==> src/rtl/fetch_unit.sv <==
// Instruction-fetch stage: owns the PC, drives a synchronous-read instruction
// memory, and presents each fetched instruction with its opcode/branch fields.
module fetch_unit #(
   parameter int PC_W     = 10,
   parameter int INSTR_W  = 9,
   parameter int RESET_PC = 0,
   parameter int CNT_W    = 16
) (
   input  logic               clk,
   input  logic               reset,
   input  logic               start,
   input  logic               halt_req,
   input  logic               branch_taken,
   input  logic [PC_W-1:0]    branch_target,
   output logic [PC_W-1:0]    imem_addr,
   input  logic [INSTR_W-1:0] imem_rdata,
   output logic [INSTR_W-1:0] instr,
   output logic               instr_valid,
   output logic [2:0]         opcode,
   output logic [1:0]         branch_bits,
   output logic [PC_W-1:0]    pc,
   output logic               running,
   output logic               done,
   output logic [CNT_W-1:0]   cycle_count
);

   typedef enum logic [1:0] {S_IDLE, S_PRIME, S_RUN, S_HALTED} state_t;

   localparam logic [PC_W-1:0]  RST_PC  = PC_W'(RESET_PC);
   localparam logic [CNT_W-1:0] CNT_MAX = '1;

   state_t            state_q, state_d;
   logic [PC_W-1:0]   fetch_pc_q, fetch_pc_d;
   logic [PC_W-1:0]   pc_q, pc_d;
   logic [PC_W-1:0]   tgt_q, tgt_d;
   logic              squash_q, squash_d;
   logic [CNT_W-1:0]  cnt_q, cnt_d;
   logic [PC_W-1:0]   addr;
   logic              vld;

   function automatic logic [CNT_W-1:0] sat_inc(input logic [CNT_W-1:0] v);
      return (v == CNT_MAX) ? v : v + 1'b1;
   endfunction

   always_ff @(posedge clk) begin
      if (reset) begin
         state_q    <= S_IDLE;
         fetch_pc_q <= RST_PC;
         pc_q       <= RST_PC;
         tgt_q      <= RST_PC;
         squash_q   <= 1'b0;
         cnt_q      <= '0;
      end else begin
         state_q    <= state_d;
         fetch_pc_q <= fetch_pc_d;
         pc_q       <= pc_d;
         tgt_q      <= tgt_d;
         squash_q   <= squash_d;
         cnt_q      <= cnt_d;
      end
   end

   always_comb begin
      state_d    = state_q;
      fetch_pc_d = fetch_pc_q;
      pc_d       = pc_q;
      tgt_d      = tgt_q;
      squash_d   = 1'b0;
      cnt_d      = cnt_q;
      addr       = RST_PC;
      vld        = 1'b0;
      unique case (state_q)
         S_IDLE, S_HALTED: begin
            if (start) begin
               state_d    = S_PRIME;
               fetch_pc_d = RST_PC;
               cnt_d      = '0;
            end
         end
         S_PRIME: begin
            addr       = fetch_pc_q;
            fetch_pc_d = addr + 1'b1;
            pc_d       = addr;
            cnt_d      = sat_inc(cnt_q);
            state_d    = S_RUN;
         end
         S_RUN: begin
            vld   = !squash_q;
            cnt_d = sat_inc(cnt_q);
            // The squashed slot is the one cycle where the redirect address is issued.
            addr  = squash_q ? tgt_q : fetch_pc_q;
            if (vld && halt_req) begin
               state_d = S_HALTED;
            end else begin
               fetch_pc_d = addr + 1'b1;
               pc_d       = addr;
               if (vld && branch_taken) begin
                  squash_d = 1'b1;
                  tgt_d    = branch_target;
               end
            end
         end
      endcase
   end

   assign imem_addr   = addr;
   assign instr_valid = vld;
   assign instr       = vld ? imem_rdata : '0;
   assign opcode      = instr[8:6];
   assign branch_bits = instr[5:4];
   assign pc          = pc_q;
   assign running     = (state_q == S_PRIME) || (state_q == S_RUN);
   assign done        = (state_q == S_HALTED);
   assign cycle_count = cnt_q;

endmodule

==> config.mk <==
export PLATFORM = asap7
export DESIGN_NAME = fetch_unit
export DESIGN_NICKNAME = d
export VERILOG_FILES = /design/src/rtl/fetch_unit.sv
export SDC_FILE = /design/constraint.sdc
export NUM_CORES = 1
export LEC_CHECK = 0
export ABC_AREA = 1
export BUFFER_PORTS_ARGS = -buffer_cell BUFx2_ASAP7_75t_R
export CAP_MARGIN = 20
export CORE_ASPECT_RATIO = 1.5
export CORE_MARGIN = 3
export CORE_UTILIZATION = 56
export CORNER = TC
export CTS_CLUSTER_SIZE = 30
export DETAILED_ROUTE_END_ITERATION = 8
export PLACE_DENSITY = 0.84
export SLEW_MARGIN = 25
export SYNTH_ARGS = -nofsm -noshare
export SYNTH_HDL_FRONTEND = slang
export SYNTH_SLANG_ARGS = --single-unit
==> constraint.sdc <==
# times in ps, capacitances in fF
create_clock -name clk -period 425 [get_ports clk]
set_input_delay 63.75 -clock clk [delete_from_list [all_inputs] [get_ports clk]]
set_output_delay 63.75 -clock clk [all_outputs]
set_load 2 [all_outputs]
==> run metrics, run 1 <==
setup TNS 0 ps; Worst VDD drop around 0.0021 V; R2R setup slack 74 ps; worst r2r src state_q[1]$_SDFFE_PP0P_; endpoints failing setup 0; vias per cell 6.25; First DRT Iteration DRCs 63; max frequency roughly 2400 MHz; CP Class reg2out; synthesized flop and latch total 49; total track usage 5.80%; crit-path leading delay family simple AND/OR/NAND/NOR gates; Hold/Removal Path Class in2reg; routed via count about 3.5k; post-route ant nets 0; via count of the first global-routing pass 3,476; FF-to-FF End fetch_pc_q[8]$_SDFFE_PP0P_; routability congestion estimate about 0.60; fin crit share between 90% and 100%; Core Area about 80 sq um; share of cells above drive strength 1 between 30% and 40%; Ant. Diodes 0; global route total overflow 0; Design Power between 0.0003 and 0.0004 W; RSZ-0062 raised after global routing false; syn nets approximately 440; CTS tree done; clock root buffer BUFx4; Buf/Inv on CP 3; R2R depth 10; CTS HTree Levels 2; hpwl dp about 920 um; clk sinks 49; Syn Area/Cell 0.114 sq um; CTS Buf Count 5; Fin. Hold Viols 0; wire per inst between 1.5 and 2 um; relative slew slack 50.9%; Mapped Cells 415; largest net degree at the start of global routing 26; Worst EP required about 360 ps; die footprint roughly 230 sq um; measured slew at the worst slew-check pin approximately 160 ps; count leader, synth NAND2x1; area growth from synthesis to layout 15.3%; Yosys top cell area share ~30%; Synth area leaders DFFHQNx1, NAND2x1, NOR2x1; die width between 10 and 15 um; outcome finished clean; Die H roughly 17 um; synth warn 1; number of nets in the layout between 500 and 600; Synth area leader DFFHQNx1; Port Buf Inserts 76; worst skew pair latency 59 ps; Hold Buf Count CTS 0; Clk pin slew, worst setup/hold paths 27 ps; cell depth of the worst setup path 6; post-CTS sizing 0; Synth top cells by count NAND2x1, NOR2x1, DFFHQNx1; crit-path cells INVx1 -> NOR2x1 -> NOR2x2 -> INVx3 -> AND2x2 -> BUFx2; Site Rows 40; Critical Path End Type output port; # Post-CTS Setup Buffers 0; clk buf depth 2; Critical Path Sink imem_addr[7]; PwrDens a little over 6000 mW/mm^2; initial core utilization 58.9%; CP peak stage delay 70 ps; Slew Limit Fails 0; Worst path slowest cell DFFHQNx1; Post-synth ARST share 0%; # IOs slightly below 80; top_reg_cell synth DFFHQNx1; Crit. Startpoint state_q[1]$_SDFFE_PP0P_; Max-Cap Viols 0; Static Leakage roughly 51 nW; sequential area share after synthesis between 30% and 40%; worst path arrival time 346 ps; Max Clock Skew 4.50 ps; iteration count of the initial detailed-routing pass 4; min cycle time layout about 410 ps; Total Routed Length around 1100 um; critical path peak fanout 19; Distinct cells, synth 28; first-pass GRT wire length 1740 um; DRC viols 0; Post-Syn Area 47.4 sq um; Setup crit start kind flip-flop
-- power breakdown --
part           switching (W)  internal (W)  leakage (nW)
Sequential        0.00000588      0.000152          10.8
Clock              0.0000422     0.0000314         0.904
Combinational      0.0000662     0.0000406          39.7
-- through the flow --
stage | instances | hold slack, ps | utilization, % | worst slack [ps] | instance area [sq um]
2_1_floorplan | 415 | 67.6 | - | 104 | 47.4
3_3_place_gp | 555 | 72.8 | 67.0 | 86.9 | 53.9
3_5_place_dp | 555 | 72.2 | 67.0 | 81.4 | 53.9
4_1_cts | 561 | 39.4 | 67.9 | 24.3 | 54.7
5_1_grt | 561 | 36.9 | 67.9 | 6.75 | 54.7
6_report | 561 | 39.8 | 67.9 | 14.8 | 54.7
-- cell usage in the layout (no fill, tap or decap), drive strengths merged --
master / n
INV: 54
AND3: 21
OR4: 1
OAI22: 1
AOI21: 31
DFFHQN: 49
OA21: 22
OAI21: 27
AO21: 24
NOR2: 57
AND2: 21
XOR2: 6
OA211: 3
AOI22: 2
BUF: 89
OR3: 4
NAND3: 4
NOR3: 1
AOI211: 1
OR5: 1
NAND2: 57
OR2: 5
-- registers in the layout, summed over array words and instances, names as in the netlist --
name / cells
squash_q: 1
pc: 10
cycle_count: 16
fetch_pc_q: 10
state_q: 2
tgt_q: 10
-- logic make-up (layout without fill, tap and decap cells) --
group,count (synthesis),count (layout),share of synthesized area (%)
AO/OA/AOI/OAI,111,111,25.5
XOR/XNOR,6,6,2.03
buffers and inverters,77,143,9.50
flip-flops,49,49,30.1
AND/OR/NAND/NOR,172,172,32.9
-- metal layers --
metal  up-vias  track usage [%]  routed length (um)
M7           -                0                   0
M6           0                0                   0
M5           2             3.23                 104
M4          80             2.85                 108
M3         170             12.9                 594
M2        1804             9.19                 307
M1        1452                -                   -
-- how the worst min path moves through the flow --
stage	from	end	slack [ps]	depth (start not counted)
6_report	branch_target[6]	tgt_q[6]$_SDFFE_PP0P_	40	3
5_1_grt	branch_target[9]	tgt_q[9]$_SDFFE_PP0P_	37	3
4_1_cts	branch_target[6]	tgt_q[6]$_SDFFE_PP0P_	39	3
3_5_place_dp	fetch_pc_q[9]$_SDFFE_PP0P_	fetch_pc_q[9]$_SDFFE_PP0P_	72	2
3_3_place_gp	fetch_pc_q[9]$_SDFFE_PP0P_	fetch_pc_q[9]$_SDFFE_PP0P_	73	2
2_1_floorplan	fetch_pc_q[9]$_SDFFE_PP0P_	fetch_pc_q[9]$_SDFFE_PP0P_	68	2
-- final cells by class --
class | instances | area [sq um]
multi-input cells | 289 | 28.6
flip-flops and latches | 49 | 14.3
inverters | 54 | 2.57
clock buffers | 6 | 0.714
repair buffers | 83 | 6.15
fillers | 477 | 25.8
well taps | 80 | 2.33
-- worst register-to-register path, stage by stage, from the launching register on --
cell and delay [ps]:
DFFHQNx1 71, NOR2x2 53, BUFx3 51, OAI21x1 19, NAND2x1 29, AND2x2 31
NAND2x1 12, NOR2x1 21, AOI21x1 20, OAI21x1 17, AOI21x1 14
Note: power is estimated with default switching activity, not from simulation.
==> run 2: changes to the inputs <==
clock period = 420 ps   (was 425 ps; I/O delays follow)
==> run 2 against run 1 <==
  * Global-route usage is 0.15 points lower
  * Core utilization about the same
  * Sequential power about the same
  * Power rose by 0.28%
  * Combinational power hardly changed
  * Largest power group unchanged
  * Worst hold slack lost 0.95 ps
  * Critical path depth stayed put
  * Clock skew is 0.13 ps higher
  * Die area unchanged
  * Final area barely moved
  * First-iteration DRC count increased by 120%
==> run metrics, run 2 (synthesis results as in run 1) <==
outcome finished clean; Max-Cap Viols 0 (unchanged); wl on M2 310 um (+0.98%); Fin. Hold Viols 0 (unchanged); # Post-CTS Setup Buffers 0 (unchanged); Setup crit start kind flip-flop; worst path arrival time 342 ps (-5 ps); commonest non-fill, non-tap cell in the layout BUFx2; Worst VDD drop 0.00208 V (-2.5%); register share of total power 47.1% (+0.5 points); iteration count of the initial detailed-routing pass 2 (-2); RSZ-0062 raised after global routing false; vias per cell 6.42 (+2.7%); min cycle time layout ~400 ps; first-pass GRT wire length 1690 um (-2.7%); Max Clock Skew 4.63 ps (+0.133 ps); routed via count 3,610 (+2.9%); WL M3 592 um (-0.34%); measured slew at the worst slew-check pin 171 ps (+13.6 ps); net switching power 0.000120 W (+5.0%); clk buf depth 2 (unchanged); relative slew slack 46.7% (-4.2 points); total track usage 5.66% (-0.15 points); fin crit share ~96%; worst skew pair latency 60 ps (about the same); initial core utilization 58.9% (unchanged); max reg flops 16 (unchanged); Site Rows 40 (unchanged); Cell Int Power 0.000219 W (-2.1%); area growth from synthesis to layout 15.3% (about the same); number of nets in the layout 506 (unchanged); die width 13.5 um (unchanged); CP Class reg2out; Hold Buf Count CTS 0 (unchanged); setup TNS 0 ps (unchanged); CTS Buf Count 5 (unchanged); clk sinks 49 (unchanged); critical path peak fanout 19 (unchanged); die footprint 233 sq um (unchanged); post-route ant nets 0 (unchanged); Total Routed Length 1120 um (+0.18%); via count of the first global-routing pass 3,434 (-1.2%); routability congestion estimate 0.582 (-3.3%); max frequency ~2500 MHz; M4 wire length 110 um (+1.9%); share of cells above drive strength 1 33.0% (+0.14 points); CTS tree done; Ant. Diodes 0 (unchanged); CTS HTree Levels 2 (unchanged); final worst slack 15.4 ps (+0.607 ps); Static Leakage 51.4 nW (-0.12%); endpoints failing setup 0 (unchanged); hpwl dp 929 um (+1.2%); post-CTS sizing 0 (unchanged); Port Buf Inserts 76 (unchanged); clock network fraction of total power 21.1% (-0.7 points); Slew Limit Fails 0 (unchanged); Critical Path End Type output port; Core Area 80.5 sq um (unchanged); fillcell total 470 (-1.5%); area taken by flip-flops and latches 14.3 sq um (unchanged); First DRT Iteration DRCs 136 (+120%); largest net degree at the start of global routing 26 (unchanged); global route total overflow 0 (unchanged); Switching Share 35.4% (+1.6 points); clock root buffer BUFx4; wire per inst 1.99 um (about the same); Logic pwr share 31.8% (+0.2 points); Clk pin slew, worst setup/hold paths 28 ps (about the same); Worst EP required 357 ps (-4 ps); DRC viols 0 (unchanged); Hold/Removal Path Class in2reg; Die H 17.3 um (unchanged); most frequent cells in the layout BUFx2, NAND2x1, NOR2x1, DFFHQNx1, INVx1; Design Power 0.000339 W (+0.28%); # IOs 77 (unchanged); PwrDens 6200 mW/mm^2 (+0.31%); post-place setup slack 79.9 ps (-1.56 ps); multi-input combinational cell area 28.6 sq um (unchanged)
-- run 2: cell count changes in the layout (fill, tap and decap cells not counted) --
cell	change
INVx6	+1
INVx3	+1
BUFx10	-1
-- run 2: per-stage QoR --
stage	util, %	hold WS (ps)	cells	area, sq um
2_1_floorplan	-	67.6	415	47.4
3_3_place_gp	67.0	75.7	555	53.9
3_5_place_dp	67.0	75.5	555	53.9
4_1_cts	67.9	37.6	562	54.6
5_1_grt	67.9	37.1	562	54.6
6_report	67.9	38.9	562	54.6
-- run 2: power groups by stage --
stage                     Combinational [W]  Sequential, W  Clock (W)
final                              0.000108       0.000160  0.0000714
after CTS                          0.000109       0.000160  0.0000720
after floorplan                   0.0000876       0.000165          0
after global placement             0.000108       0.000166          0
after global routing               0.000113       0.000160  0.0000756
after detailed placement           0.000108       0.000166          0
-- run 2: final timing paths --
check                                                 from                         end  slack (ps)  cells past startpoint
worst max-delay path               state_q[1]$_SDFFE_PP0P_                imem_addr[7]          15                      6
worst min-delay path                      branch_target[3]       tgt_q[3]$_SDFFE_PP0P_          39                      3
worst max register to register         squash_q$_SDFF_PP0_  fetch_pc_q[4]$_SDFFE_PP0P_          75                     10
worst min register to register  fetch_pc_q[9]$_SDFFE_PP0P_  fetch_pc_q[9]$_SDFFE_PP0P_          75                      2
-- run 2: worst max-delay path, stage by stage (launching register included) --
cell      delay [ps]
DFFHQNx1          70
INVx1             41
NOR2x1            36
NOR2x2            30
INVx3             39
AND2x2            38
BUFx2             22
-- run 2: cell type report --
type                       instances  share of cell area (%)
multi-input combinational        289                    52.3
sequential                        49                    26.1
timing repair buffer              83                    11.3
inverter                          54                    4.70
tap                               80                    4.27
clock buffer                       5                   0.934
clock inverter                     2                   0.347
-- run 2: layer usage --
metal  global-route usage, %  part of all wire [%]  vias up
M3                      12.4                    53      176
M4                      2.87                   9.8       84
M6                         0                     0        0
M1                         -                     -     1453
M5                      3.28                   9.2        2
M2                      8.89                    28     1895
M7                         0                     0        -
